**src/rtl/alu_issue_arbiter.sv**
```systemverilog
// Round-robin issue arbiter in front of a single ALU.
// Selects one ready micro-op per cycle and forms its operands.
// The micro-op is registered into a one-entry issue stage with a
// valid/ready handshake toward the ALU.
// Optional build macro: ALU_ARB_PERF_EN adds per-requester grant counters and a stall counter.
module alu_issue_arbiter #(
  parameter int unsigned NUM_REQ = 4,
  parameter int unsigned XLEN    = 32,
  parameter int unsigned TAG_W   = 6,
  parameter int unsigned CNT_W   = 32,
  localparam int unsigned IDX_W  = $clog2(NUM_REQ)
) (
  input  logic                     clk,
  input  logic                     rst,
  input  logic                     flush,
  input  logic [NUM_REQ-1:0]       req_valid,
  output logic [NUM_REQ-1:0]       req_ready,
  input  logic [NUM_REQ*7-1:0]     req_opcode,
  input  logic [NUM_REQ*3-1:0]     req_funct3,
  input  logic [NUM_REQ*7-1:0]     req_funct7,
  input  logic [NUM_REQ*XLEN-1:0]  req_rs1,
  input  logic [NUM_REQ*XLEN-1:0]  req_rs2,
  input  logic [NUM_REQ*XLEN-1:0]  req_imm,
  input  logic [NUM_REQ*TAG_W-1:0] req_tag,
  output logic                     iss_valid,
  input  logic                     iss_ready,
  output logic [6:0]               iss_opcode,
  output logic [2:0]               iss_funct3,
  output logic [6:0]               iss_funct7,
  output logic [XLEN-1:0]          iss_op_a,
  output logic [XLEN-1:0]          iss_op_b,
  output logic [TAG_W-1:0]         iss_tag,
  output logic [IDX_W-1:0]         iss_src
`ifdef ALU_ARB_PERF_EN
  ,
  output logic [NUM_REQ*CNT_W-1:0] perf_grant_cnt,
  output logic [CNT_W-1:0]         perf_stall_cnt
`endif
);

  localparam logic [6:0] OP_IMM = 7'b0010011;

  logic [IDX_W-1:0]   rr_ptr;
  logic               load_en;
  logic               accept;
  logic               grant_any;
  logic [NUM_REQ-1:0] grant;
  logic [IDX_W-1:0]   grant_idx;
  logic [IDX_W-1:0]   rr_next;
  logic [6:0]         sel_opcode;
  logic [XLEN-1:0]    sel_op_b;

  // Stage can take a new uop when empty or draining this cycle; rst and flush block acceptance.
  assign load_en = !rst && !flush && (!iss_valid || iss_ready);

  // Round-robin scan starting at rr_ptr, wrapping modulo NUM_REQ.
  always_comb begin : p_grant
    int unsigned j;
    j         = 0;
    grant     = '0;
    grant_idx = '0;
    grant_any = 1'b0;
    for (int unsigned k = 0; k < NUM_REQ; k++) begin
      j = (32'(rr_ptr) + k) % NUM_REQ;
      if (!grant_any && req_valid[j]) begin
        grant_any = 1'b1;
        grant[j]  = 1'b1;
        grant_idx = IDX_W'(j);
      end
    end
  end

  assign req_ready = grant & {NUM_REQ{load_en}};
  assign accept    = grant_any && load_en;
  assign rr_next   = (grant_idx == IDX_W'(NUM_REQ - 1)) ? '0 : grant_idx + 1'b1;

  // Operand B is the immediate only for OP-IMM encodings.
  always_comb begin
    sel_opcode = req_opcode[grant_idx*7 +: 7];
    sel_op_b   = (sel_opcode == OP_IMM) ? req_imm[grant_idx*XLEN +: XLEN]
                                        : req_rs2[grant_idx*XLEN +: XLEN];
  end

  // Issue stage and round-robin pointer; flush empties the stage but keeps the pointer.
  always_ff @(posedge clk) begin
    if (rst) begin
      iss_valid  <= 1'b0;
      iss_opcode <= '0;
      iss_funct3 <= '0;
      iss_funct7 <= '0;
      iss_op_a   <= '0;
      iss_op_b   <= '0;
      iss_tag    <= '0;
      iss_src    <= '0;
      rr_ptr     <= '0;
    end else if (flush) begin
      iss_valid <= 1'b0;
    end else if (accept) begin
      iss_valid  <= 1'b1;
      iss_opcode <= sel_opcode;
      iss_funct3 <= req_funct3[grant_idx*3 +: 3];
      iss_funct7 <= req_funct7[grant_idx*7 +: 7];
      iss_op_a   <= req_rs1[grant_idx*XLEN +: XLEN];
      iss_op_b   <= sel_op_b;
      iss_tag    <= req_tag[grant_idx*TAG_W +: TAG_W];
      iss_src    <= grant_idx;
      rr_ptr     <= rr_next;
    end else if (iss_valid && iss_ready) begin
      iss_valid <= 1'b0;
    end
  end

`ifdef ALU_ARB_PERF_EN
  // Free-running wrap-around counters, cleared only by rst.
  always_ff @(posedge clk) begin
    if (rst) begin
      perf_grant_cnt <= '0;
      perf_stall_cnt <= '0;
    end else begin
      if (accept) begin
        perf_grant_cnt[grant_idx*CNT_W +: CNT_W] <=
          perf_grant_cnt[grant_idx*CNT_W +: CNT_W] + 1'b1;
      end
      if (iss_valid && !iss_ready) begin
        perf_stall_cnt <= perf_stall_cnt + 1'b1;
      end
    end
  end
`endif

endmodule

```
**config.mk**
```make
export PLATFORM = asap7
export DESIGN_NAME = alu_issue_arbiter
export DESIGN_NICKNAME = d
export VERILOG_FILES = /design/src/rtl/alu_issue_arbiter.sv
export SDC_FILE = /design/constraint.sdc
export NUM_CORES = 1
export LEC_CHECK = 0
export ABC_AREA = 1
export ABC_CLOCK_PERIOD_IN_PS = 1010
export BUFFER_PORTS_ARGS = -buffer_cell BUFx2_ASAP7_75t_R
export CORE_MARGIN = 3
export CORE_UTILIZATION = 30
export CORNER = TC
export CTS_BUF_LIST = BUFx8_ASAP7_75t_R
export CTS_CLUSTER_SIZE = 8
export DETAILED_ROUTE_END_ITERATION = 12
export GPL_TIMING_DRIVEN = 0
export HOLD_SLACK_MARGIN = 8.0
export REMOVE_ABC_BUFFERS = 1
export SLEW_MARGIN = 25
export SYNTH_ARGS = -nofsm -noshare
export SYNTH_HDL_FRONTEND = slang
export SYNTH_SLANG_ARGS = --single-unit
```
**constraint.sdc**
```tcl
# times in ps, capacitances in fF
create_clock -name clk -period 1010 [get_ports clk]
set_clock_uncertainty 20 [all_clocks]
set_input_delay 151.5 -clock clk [delete_from_list [all_inputs] [get_ports clk]]
set_output_delay 151.5 -clock clk [all_outputs]
set_load 3 [all_outputs]
```
Word level (Yosys, flattened, before mapping)
Index checks and enable logic that the tools add are counted.

word-level totals
  register bits after elaboration = 92
  bits in latches = 0
  bits in writable memories = 0
  memory bits (read-only) = 0
  input port bits = 484
  output and inout bits = 94
  word-level logic and storage cells = 91
  memories kept = 0

cells by class
  $add $sub $neg = 4
  multipliers = 3
  divide/modulo/power cells = 0
  magnitude comparators = 8
  equality and inequality tests = 2
  shifts and indexed selects = 7
  mux-type cells = 32
  bitwise gates (word level) = 5
  reductions and logical operators = 21

operator list
  operator                                             count
  indexed part select 128 x 8 -> 32 bit                3
  indexed part select 28 x 6 -> 7 bit                  2
  two-way mux 32 bit                                   1
  indexed part select 24 x 6 -> 6 bit                  1
  two-way mux 4 bit                                    4
  two-way mux 1 bit                                    14
  < comparator 2 x 3 -> 1 bit, second input constant   4
  bitwise OR 4 bit                                     3
  indexed part select 12 x 5 -> 3 bit                  1
  logical AND 1 bit                                    11
  two-way mux 2 bit                                    5
  binary-select mux 1 bit (select 2 bit)               4
  demux 1 bit (select 2 bit)                           4
  >= comparator 2 x 1 -> 1 bit, second input constant  4
  multiplier 2 x 2 -> 4 bit, second input constant     2
  == test 7 x 5 -> 1 bit, second input constant        1
  zero test 1 bit                                      6
  multiplier 2 x 3 -> 5 bit, second input constant     1
  adder 2 x 1 -> 2 bit, second input constant          2
  adder 2 bit, second input constant                   2
  bitwise AND 4 bit                                    1
  == test 2 bit, second input constant                 1
  AND reduction 2 bit                                  1
  nonzero test 2 bit                                   1
  other kinds (3)                                      3

Longest topological paths before layout
Gate-level depths: netlist of run 1.

  depth after elaboration = 16
  gate-level depth with buffers = 19
  depth with buffers taken out = 16

Worst setup path after synthesis of run 1
No wires, ideal clock.

  kind = input to output
  start point = input req_valid[2]
  end point = output req_ready[1]
  data arrival time = 420.5 ps
  data required time = 838.5 ps
  slack = 418.0 ps
  stages = 11
  buffers on the path = 3
  cell sequence = NAND2x1 NAND2x1 NOR2x1 OAI21x1 NOR2x1 AOI21x1 BUFx6f BUFx2 BUFx2 NAND2x1 NOR2x1

between the ends
  longest elaborated chain between the ends = 13
  elaborated cells on any way between the ends = 25
  those cells by class = mux: 15; bitwise: 4; reduce/logical: 6

ends and longest elaborated chain
  what                                     RTL line  RTL
  from (decl)                              16        input logic [NUM_REQ-1:0] req_valid,
  binary-select mux 1 bit (select 2 bit)   65        if (!grant_any && req_valid[j]) begin
  two-way mux 1 bit (implied by the code)  65
  two-way mux 1 bit                        65
  zero test 1 bit                          65
  logical AND 1 bit                        65
  two-way mux 1 bit                        65
  zero test 1 bit                          65
  logical AND 1 bit                        65
  two-way mux 1 bit                        65
  zero test 1 bit                          65
  logical AND 1 bit                        65
  two-way mux 4 bit (*)                    65
  bitwise AND 4 bit (*)                    73        assign req_ready = grant & {NUM_REQ{load_en}};
  to (decl)                                17        output logic [NUM_REQ-1:0] req_ready,

Every way passes the cells marked *; elsewhere a longest branch is shown, timed or not. The select of a mux whose other input is x is not followed.

Worst setup path after layout of run 1
  start point = register rr_ptr[0]
  end point = register iss_op_b[26]

between the ends
  longest elaborated chain between the ends = 16
  elaborated cells on any way between the ends = 33
  those cells by class = add/sub: 3; mul: 1; eq/ne: 1; shift: 3; mux: 17; reduce/logical: 8

ends and longest elaborated chain
  what                                                                                RTL line  RTL
  from (decl)                                                                         43        logic [IDX_W-1:0] rr_ptr;
  from (signal assigned)                                                              107       rr_ptr <= rr_next;
  parallel branches: the longest is 16 deep, another holds multiplier 2 x 3 -> 5 bit  n/a
  to (signal assigned)                                                                104       iss_op_b <= sel_op_b;
  to (decl)                                                                           31        output logic [XLEN-1:0] iss_op_b,

Parallel ways; which one is timed is not known. The select of a mux whose other input is x is not followed.
A chain may end at the register's enable or synchronous reset.

==> flow_summary.ini, run 1 <==
[placed_design]
dp.final_hpwl_microns = 5003
io_buffers = 577
gp_congestion = 0.5924

[setup_path]
setup.worst_path.start = rr_ptr[0]$_SDFFE_PP0P_
timing.critical_path.to_type = flop
r2r-start = rr_ptr[0]$_SDFFE_PP0P_
arrival_ps = 769
worst_ep_required_time_ps = 1034
critPathKind = reg -> reg
cp_max_fo = 32
cp-start-kind = flop

[finish]
antenna_fix_cells = 0
fin_util_pct = 43.39
regArea_sq_um = 26.83
area.growth.synth_to_final_pct = 41.82
fin_nets = 2077
drive_above_1_share_pct = 64.43
fill_cells = 2101
multi_input_comb_area_sq_um = 80.95

[drt]
route.antenna.remaining_nets = 0
drt_first_pass_iters = 4
dr_wl_m4_microns = 1323
routed_wirelength_microns = 5725
drt_first_iter_violations = 221
drt_drc_violations_left = 0
detailroute.via_count = 12630
drt-vias-per-instance = 7.245
routedLengthm2_microns = 1813
detailroute.wirelength.m3_microns = 1944
wl_per_cell_microns = 3.285

[synth]
async_reset_ff_share_pct = 0
synthesis.instances = 1052
yosys_warnings = 1
synth_top_flop_cell = DFFHQNx1
post_synth_num_cell_types = 28
number_of_synthesized_register_bits = 92
mean_syn_cell_area_sq_um = 0.1148
synth_seq_area_share_pct = 22.21
synth_area_sq_um = 120.8

[timing]
finalHoldViolCount = 0
timing.final.max_slew_violations = 0
period_minus_slack_ps = 745.5
finalCritPeriodShare_pct = 73.81
fin_worst_hold_slack_ps = 45.94
max_slew_margin_pct = 37.46
finalSetupTns_ps = 0
grt_setup_unrepaired = false
fmax_mhz = 1341
setup_violations = 0
max_slew.worst_pin.slew_ps = 200.1

[min_path]
hold_path_class = reg -> reg
hold_path_startpoint = iss_op_b[3]$_SDFFE_PP0P_

[run_status]
status = completed

[clocking]
clock_path_buffers = 2
tritoncts.num_buffers = 9
clock-sinks = 92
clk-insertion-delay-late_ps = 58
h-tree-depth = 3
ctsResizeCount = 0
cts_hold_buf = 0
cts_tree = built
clock_transition_at_path_regs_ps = 19
cts_root_buffer = BUFx8
post-cts-setup-buffers = 0

[power_and_ir_drop]
cell_internal_pwr_uw = 415.3
sequentialPowerShare_pct = 19.0
power.share.clock_pct = 11.0
irDropWorstVdd_uv = 902.0
report.power.total_uw = 688.8
switchingPower_uw = 273.3
pwr-share-comb_pct = 70.0
power.share.switching_pct = 39.69
power_density_cells_nw_per_um2 = 4021
leakagePower_uw = 0.1533

[floorplan]
rows = 73
core-area_sq_um = 394.9
die-area_sq_um = 679.4
floorplan.die.width_microns = 26.07
starting_density_of_the_core_pct = 30.59
floorplan.io_pins = 578
dieHeight_microns = 26.07

[global_route]
grt_util_all_layers_pct = 9.700
grt_first_pass_wirelength_microns = 7869
grt_total_ovfl = 0
grt_start_max_net_pins = 41
grt_pass1_vias = 11810

[run]
max-cap-violations = 0
[power by group through the flow]
stage | logic (uW) | registers [uW] | clock network (uW)
global route | 505 | 132 | 80.4
global placement | 489 | 135 | 0
detailed placement | 483 | 135 | 0
finish | 482 | 131 | 75.5
CTS | 484 | 131 | 77.0
floorplan | 375 | 135 | 0
[kinds of logic (layout without fill, tap and decap cells)]
logic type / count (synthesis) / count (layout) / share of synthesized area [%]
buffers and inverters: 217 / 762 / 10.79
AO/OA/AOI/OAI: 615 / 615 / 57.25
AND/OR/NAND/NOR: 126 / 126 / 9.487
flip-flops: 92 / 92 / 22.21
XOR/XNOR: 2 / 2 / 0.2655
[registers in the layout, indices dropped and copies added (netlist names)]
| register | cells |
|---|---|
| iss_op_a | 32 |
| iss_funct3 | 3 |
| iss_valid | 1 |
| iss_funct7 | 7 |
| iss_op_b | 32 |
| iss_opcode | 7 |
| iss_src | 2 |
| rr_ptr | 2 |
| iss_tag | 6 |
[final timing paths]
check	slack [ps]	cells after the start	to
worst max register to register	264	20	iss_op_b[26]$_SDFFE_PP0P_
worst min-delay path	46	2	iss_op_b[3]$_SDFFE_PP0P_
worst min register to register	46	2	iss_op_b[3]$_SDFFE_PP0P_
worst max-delay path	264	20	iss_op_b[26]$_SDFFE_PP0P_
[layer usage]
layer	track usage, %	vias up	part of all wire [%]
M2	17.75	6438	32
M3	14.26	1047	34
M7	0	-	0
M6	0	0	0
M1	-	4839	-
M4	10.50	300	23
M5	6.636	4	11
[through the flow]
| step | cells | area (sq um) | setup WS, ps |
|---|---|---|---|
| 5_1_grt | 1743 | 171.3 | 232.3 |
| 2_1_floorplan | 947 | 112.7 | -157.1 |
| 3_5_place_dp | 1726 | 168.7 | 163.3 |
| 3_3_place_gp | 1670 | 159.0 | -553.9 |
| 4_1_cts | 1741 | 170.8 | 169.0 |
| 6_report | 1743 | 171.3 | 264.5 |
[critical path, cell delays in order, from the launching register on]
cell	delay, ps
DFFHQNx1	117
INVx4	45
NOR2x1	26
NOR2x1	22
NOR2x1	25
NOR2x1	20
AOI21x1	13
AOI21x1	41
BUFx6f	35
BUFx6f	24
BUFx6f	26
BUFx6f	26
NAND2x1	12
AOI21x1	14
NOR2x1	24
NOR2x1	21
NAND2x2	22
BUFx12f	29
NOR2x2	81
AOI21x1	26
AOI21x1	16
[layout by cell type (no fill, tap or decap), drive strengths merged]
| cell | Yosys | final |
|---|---|---|
| OR2 | 32 | 32 |
| AOI221 | 1 | 1 |
| AO21 | 38 | 38 |
| AOI21 | 84 | 84 |
| NOR2 | 42 | 42 |
| OR3 | 1 | 1 |
| NAND2 | 44 | 44 |
| OA211 | 2 | 2 |
| INV | 112 | 118 |
| AO221 | 48 | 48 |
| BUF | 105 | 644 |
| OAI22 | 32 | 32 |
| AO22 | 64 | 64 |
| DFFHQN | 92 | 92 |
| OA21 | 331 | 331 |
| XOR2 | 1 | 1 |
| OAI21 | 15 | 15 |
| AND3 | 4 | 4 |
| XNOR2 | 1 | 1 |
| AND2 | 2 | 2 |
| NAND3 | 1 | 1 |
[Yosys cell counts, types with 15 or more instances]
| cell type | instances | share of area (%) |
|---|---|---|
| INVx1 | 110 | 4.0 |
| NOR2x1 | 41 | 3.0 |
| DFFHQNx1 | 92 | 22 |
| BUFx2 | 94 | 5.7 |
| AO22x1 | 64 | 7.0 |
| AOI21x1 | 84 | 8.1 |
| NAND2x1 | 41 | 3.0 |
| OA21x2 | 331 | 28 |
| OAI21x1 | 15 | 1.4 |
| AO21x1 | 38 | 2.8 |
| AO221x1 | 48 | 5.8 |
| OR2x2 | 32 | 2.3 |
| OAI22x1 | 32 | 3.9 |
[cell type report]
cell class | count | area share [%]
Multi-Input combinational cell | 743 | 47.25
Timing Repair Buffer | 635 | 30.48
Sequential cell | 92 | 15.66
Inverter | 112 | 2.919
Tap cell | 146 | 2.485
Clock buffer | 9 | 0.9191
Clock inverter | 6 | 0.2894
(Power assumes the default switching activity.)
==> run 2, diff against run 1 <==
--- a/config.mk
+++ b/config.mk
@@ -5,8 +5,8 @@
 export SDC_FILE = /design/constraint.sdc
 export NUM_CORES = 1
 export LEC_CHECK = 0
-export ABC_AREA = 1
-export ABC_CLOCK_PERIOD_IN_PS = 1010
+export ABC_AREA = 0
+export ABC_CLOCK_PERIOD_IN_PS = 640
 export BUFFER_PORTS_ARGS = -buffer_cell BUFx2_ASAP7_75t_R
 export CORE_MARGIN = 3
 export CORE_UTILIZATION = 30
==> constraint.sdc (replaced) <==
# times in ps, capacitances in fF
create_clock -name clk -period 640 [get_ports clk]
set_clock_uncertainty 20 [all_clocks]
set_input_delay 96 -clock clk [delete_from_list [all_inputs] [get_ports clk]]
set_output_delay 96 -clock clk [all_outputs]
set_load 3 [all_outputs]
==> run 2 against run 1 <==
  * Count of clock-buffer cells in the layout rose by 1
  * Synthesized cell count rose by 20%
  * Power rose by 0.80%
  * Synthesized area rose by 8.0%
  * Sequential share of layout area fell by 0.87 points
  * Fmax rose by 23%
  * Critical path type unchanged
  * Largest cell class unchanged
==> flow_summary.ini, run 2 <==
[power_and_ir_drop]
power_density_cells_nw_per_um2 = 3829
sequentialPowerShare_pct = 27.7
switchingPower_uw = 249.0
irDropWorstVdd_uv = 1232
leakagePower_uw = 0.1670
pwr-share-comb_pct = 53.8
power.share.clock_pct = 18.5
power.share.switching_pct = 35.86
cell_internal_pwr_uw = 445.1

[setup_path]
timing.critical_path.to_type = flop
cp-start-kind = flop
critPathKind = reg -> reg
cp_max_fo = 18
arrival_ps = 634
worst_ep_required_time_ps = 669
r2r.worst_path.cells = 14

[synth]
yosys_warnings = 1
synth_top_cells_by_count = INVx1 (202), AND3x1 (140), OA21x2 (134)
synthesis.instances = 1267
synth_comb_area_leader = compound AO/OA/AOI/OAI gates
synth_top_flop_cell = DFFHQNx1
synth_area_sq_um = 130.5
post_synth_main_area_contributors = DFFHQNx1 (21%), OA211x2 (11%), OA21x2 (10%)
adder_cell_share_of_the_synthesized_area_pct = 0
compound_cell_area_share_of_the_yosys_netlist_pct = 36.02
synth_seq_area_share_pct = 20.56
post_synth_num_cell_types = 32
synthSimpleGateAreaFrac_pct = 28.72
synth_top_area_share_pct = 20.56
mean_syn_cell_area_sq_um = 0.1030
number_of_synthesized_register_bits = 92
synthDominantAreaCellType = DFFHQNx1
async_reset_ff_share_pct = 0
synth-xor-area-share_pct = 0.1229
synthMostInstantiatedCell = INVx1

[run_status]
status = completed

[timing]
timing.final.max_slew_violations = 0
period_minus_slack_ps = 604.9
max_slew_margin_pct = 43.74
max_slew.worst_pin.slew_ps = 180.0
fin_worst_hold_slack_ps = 41.67
finalSetupTns_ps = 0
finalHoldViolCount = 0
finalCritPeriodShare_pct = 94.52
setup_violations = 0
grt_setup_unrepaired = false
fmax_mhz = 1653

[drt]
routed_wirelength_microns = 6015
drt_first_iter_violations = 330
drt_drc_violations_left = 0
route.antenna.remaining_nets = 0
detailroute.via_count = 14000
drt-vias-per-instance = 7.185
drt_first_pass_iters = 4
wl_per_cell_microns = 3.086

[clocking]
cts_tree = built
h-tree-depth = 3
clock_transition_at_path_regs_ps = 20
clock-sinks = 92
tritoncts.num_buffers = 9
clock_path_buffers = 2
clk-insertion-delay-late_ps = 58
cts_root_buffer = BUFx8

[finish]
fill_cells = 2326
layout_top_registers = iss_op_a x32, iss_op_b x32
fin_nets = 2276
post_layout_nonfiller_instances = 1949
layout_commonest_cell = BUFx2
area.growth.synth_to_final_pct = 38.97
drive_above_1_share_pct = 57.71
layout_common_cells = BUFx2 (577), INVx1 (201), AND3x1 (140), OA21x2 (134), AO21x1 (133)
antenna_fix_cells = 0

[placed_design]
numPlacedInstances = 1930
dp.final_hpwl_microns = 5065
io_buffers = 577
gp_congestion = 0.5756

[floorplan]
starting_density_of_the_core_pct = 30.59
floorplan.io_pins = 578
core-area_sq_um = 426.6
rows = 76
die-area_sq_um = 721.2
dieHeight_microns = 26.86
floorplan.die.width_microns = 26.86

[min_path]
timing.hold.worst_path_depth = 3
hold_path_class = in -> reg

[run]
max-cap-violations = 0

[global_route]
grt_first_pass_wirelength_microns = 8341
grt_util_all_layers_pct = 9.501
grt_total_ovfl = 0
grt_pass1_vias = 13170
grt_start_max_net_pins = 36
run 2: cell types whose count changed after synthesis, sizes merged, moves of 32 or more:
cell,previous run,this run
NOR2,42,4
AO22,64,1
AND3,4,140
INV,112,203
OAI22,32,0
AO221,48,1
OA21,331,134
AO21,38,135
OA211,2,125
AOI21,84,2
OR4,0,33
AND2,2,59
run 2: cells by family (layout without fill, tap and decap cells):
kind of cell / Yosys count / after routing
DFF: 92 / 92
AOI/OAI and AO/OA: 434 / 435
and+or+nand+nor: 407 / 408
buffers and inverters: 333 / 861
xor gates and xnor gates: 1 / 1
run 2: per-layer routing:
layer	GRT usage [%]	up-vias	wire, microns
M7	0	-	0
M6	0	8	0
M5	6.464	10	648
M4	9.268	268	1238
M3	13.97	1181	2074
M2	18.29	7089	2052
M1	-	5447	-
run 2: layout make-up:
class	instances	area (sq um)	area share (%)
timing repair buffer	642	53.61	29.56
multi-input combinational	844	85.03	46.89
clock buffer	10	1.750	0.9648
tap	152	4.432	2.444
clock inverter	6	0.7873	0.4342
inverter	203	8.908	4.912
sequential	92	26.83	14.79
run 2: repair_timing:
item | CTS | global route
cloned | 1 | 1
hold buffers | 0 | 0
pin swaps | 2 | 1
endpoints found under the setup margin | 32 | 32
setup buffers | 0 | 1
gates resized for setup | 1 | 0
run 2: path summary, 6_finish.rpt:
| kind | slack, ps | to | start |
|---|---|---|---|
| worst max-delay path | 35 | iss_op_b[22]$_SDFFE_PP0P_ | rr_ptr[1]$_SDFFE_PP0P_ |
| worst min-delay path | 42 | iss_valid$_SDFFE_PP0P_ | flush |
| worst max register to register | 35 | iss_op_b[22]$_SDFFE_PP0P_ | rr_ptr[1]$_SDFFE_PP0P_ |
| worst min register to register | 47 | iss_op_b[30]$_SDFFE_PP0P_ | iss_op_b[30]$_SDFFE_PP0P_ |
run 2: critical path, cell delays in order, from the launching register on:
cell and delay [ps]:
DFFHQNx1 67, AND2x2 30, AO21x2 27, AOI221x1 32
BUFx4f 34, BUFx4f 27, BUFx4f 28, BUFx4f 27
BUFx3 27, BUFx4f 26, NAND2x1 12, OA211x2 41
AO21x2 51, NAND3x2 80, AOI211x1 32
run 2: power by group through the flow:
| stage | Combinational [uW] | Clock (uW) | Sequential, uW |
|---|---|---|---|
| finish | 373 | 129 | 192 |
| global route | 391 | 138 | 193 |
| CTS | 374 | 133 | 192 |
| detailed placement | 372 | 0 | 199 |
| global placement | 386 | 0 | 199 |
| floorplan | 265 | 0 | 198 |
run 2: metrics by stage:
stage                     total power [uW]  setup WS, ps  instance area, sq um  utilization, %
final                                694.3         35.06                 181.3           42.51
after global routing                 721.4         12.78                 181.3           42.51
after floorplan                      463.5        -493.3                 120.4               -
after detailed placement             570.4        -89.53                 178.3           41.79
after global placement               584.5        -832.6                 166.9           39.11
after CTS                            699.3       -0.3906                 181.1           42.45
==> run 3, diff against run 2 <==
--- a/config.mk
+++ b/config.mk
@@ -6,7 +6,7 @@
 export NUM_CORES = 1
 export LEC_CHECK = 0
 export ABC_AREA = 0
-export ABC_CLOCK_PERIOD_IN_PS = 640
+export ABC_CLOCK_PERIOD_IN_PS = 730
 export BUFFER_PORTS_ARGS = -buffer_cell BUFx2_ASAP7_75t_R
 export CORE_MARGIN = 3
 export CORE_UTILIZATION = 30
==> constraint.sdc (replaced) <==
# times in ps, capacitances in fF
create_clock -name clk -period 730 [get_ports clk]
set_clock_uncertainty 20 [all_clocks]
set_input_delay 109.5 -clock clk [delete_from_list [all_inputs] [get_ports clk]]
set_output_delay 109.5 -clock clk [all_outputs]
set_load 3 [all_outputs]
==> run 3 against run 2 <==
  * Critical path depth up 1
  * Sequential share of layout area about the same
  * Critical path type is now in -> reg
  * First-iteration DRC count down 9.7%
  * Cell area down 0.29%
  * Worst setup slack better by 7.6 ps
  * Critical endpoint is now iss_op_b[4]$_SDFFE_PP0P_
==> flow_summary.ini, run 3 (synthesis results as in run 2) <==
[drt]
wl_per_cell_microns = 3.066
drt_first_iter_violations = 298
routed_wirelength_microns = 5967
detailroute.via_count = 14010
drt_drc_violations_left = 0
route.antenna.remaining_nets = 0
drt_first_pass_iters = 4
drt-vias-per-instance = 7.197

[timing]
timing.final.max_slew_violations = 0
finalCritPeriodShare_pct = 94.15
fmax_mhz = 1455
finalHoldViolCount = 0
period_minus_slack_ps = 687.3
setup_violations = 0
max_slew_margin_pct = 35.36
post-route-worst-setup-slack_ps = 42.68
max_slew.worst_pin.slew_ps = 206.8
grt_setup_unrepaired = false

[placed_design]
place_ws_ps = -13.03
gp_congestion = 0.5756
area_after_dpl_sq_um = 178.3
dp.final_hpwl_microns = 5065
io_buffers = 577

[min_path]
hold_path_class = reg -> reg
worst_hold_path.endpoint = iss_op_b[30]$_SDFFE_PP0P_
timing.hold.worst_path_depth = 2
hold_path_startpoint = iss_op_b[30]$_SDFFE_PP0P_

[clocking]
clock_transition_at_path_regs_ps = 20
h-tree-depth = 3
clock_path_buffers = 2
ctsResizeCount = 0
cts_root_buffer = BUFx8
clock-sinks = 92
post-cts-setup-buffers = 0
cts_tree = built
tritoncts.num_buffers = 9
clk-insertion-delay-late_ps = 58
cts_hold_buf = 0

[setup_path]
cp-start-kind = primary input
critPathMaxStageDelay_ps = 111
setup.worst_path.start = req_valid[0]
crit_slowest_cell = NAND3x2
critPathKind = in -> reg
cp_max_fo = 34
timing.critical_path.to_type = flop
cell_by_cell_trace_of_the_critical_path = BUFx2, AND2x2, AO21x2, AOI221x1, BUFx4f, BUFx4f, BUFx4f, BUFx4f, BUFx3, BUFx4f, NAND2x1, OA211x2, AO21x2, NAND3x2, OA211x2
worst_path_most_repeated_cell = BUFx4f
worst-r2r-setup-slack_ps = 44
r2r-start = rr_ptr[1]$_SDFFE_PP0P_
worstReg2RegEnd = iss_op_b[4]$_SDFFE_PP0P_
r2r.worst_path.cells = 14
arrival_ps = 711
worst_ep_required_time_ps = 754

[finish]
finalInstanceArea_sq_um = 180.8
fill_cells = 2325
area.growth.synth_to_final_pct = 38.57
layout_commonest_cell = BUFx2
layout_common_cells = BUFx2 (577), INVx1 (201), AND3x1 (140), OA21x2 (134), AO21x1 (132)
antenna_fix_cells = 0
regArea_sq_um = 26.83
multi_input_comb_area_sq_um = 84.65
drive_above_1_share_pct = 57.69
layout_top_registers = iss_op_a x32, iss_op_b x32
fin_nets = 2273

[power_and_ir_drop]
power_density_cells_nw_per_um2 = 3354
report.power.total_uw = 606.5
leakagePower_uw = 0.1664
irDropWorstVdd_uv = 1075

[floorplan]
rows = 76
floorplan.io_pins = 578
die-area_sq_um = 721.2
floorplan.die.width_microns = 26.86
core-area_sq_um = 426.6
starting_density_of_the_core_pct = 30.59
dieHeight_microns = 26.86

[global_route]
grt_start_max_net_pins = 35
grt_pass1_vias = 13160
grt_first_pass_wirelength_microns = 8307
grt_total_ovfl = 0
grt_util_all_layers_pct = 9.455

[run]
max-cap-violations = 0

[run_status]
status = completed
## run 3: power breakdown
part	leakage, uW	internal (uW)	switching [uW]	total [uW]
clock	0.00308	51.3	61.0	112
combinational	0.143	174	151	325
sequential	0.0207	164	4.44	169
total	0.166	390	216	606
## run 3: how the worst max path moves through the flow
| stage | end |
|---|---|
| finish | iss_op_b[4]$_SDFFE_PP0P_ |
| global route | iss_op_b[4]$_SDFFE_PP0P_ |
| CTS | iss_op_b[11]$_SDFFE_PP0P_ |
| detailed placement | iss_op_b[11]$_SDFFE_PP0P_ |
| global placement | iss_op_b[11]$_SDFFE_PP0P_ |
| floorplan | iss_op_b[11]$_SDFFE_PP0P_ |
## run 3: worst max-delay path: cells and delay by family
kind / cells / cell delay (ps)
compound gates: 5 / 222
buf+inv: 7 / 192
simple gates: 3 / 145
## run 3: final cells by class
cell class,instances,area share (%)
multi-input combinational,842,46.82
timing repair buffer,641,29.57
sequential,92,14.84
inverter,203,4.927
tap,152,2.451
clock buffer,10,0.9676
clock inverter,6,0.4354
## run 3: metal layers
metal / share of wire, % / wire [microns] / global-route usage, %
M5: 11 / 651 / 6.464
M4: 21 / 1238 / 9.268
M2: 34 / 2023 / 18.12
M3: 34 / 2050 / 13.92
M7: 0 / 0 / 0
M6: 0.034 / 2 / 0
## run 3: per-stage QoR
step | utilization (%) | std cells | hold slack, ps | TNS (ps)
6_report | 42.39 | 1946 | 46.94 | 0
3_5_place_dp | 41.79 | 1930 | 47.08 | -23.50
5_1_grt | 42.39 | 1946 | 50.99 | 0
3_3_place_gp | 39.11 | 1866 | 46.53 | -52642
4_1_cts | 42.39 | 1946 | 47.55 | 0
2_1_floorplan | - | 1137 | 44.36 | -26697
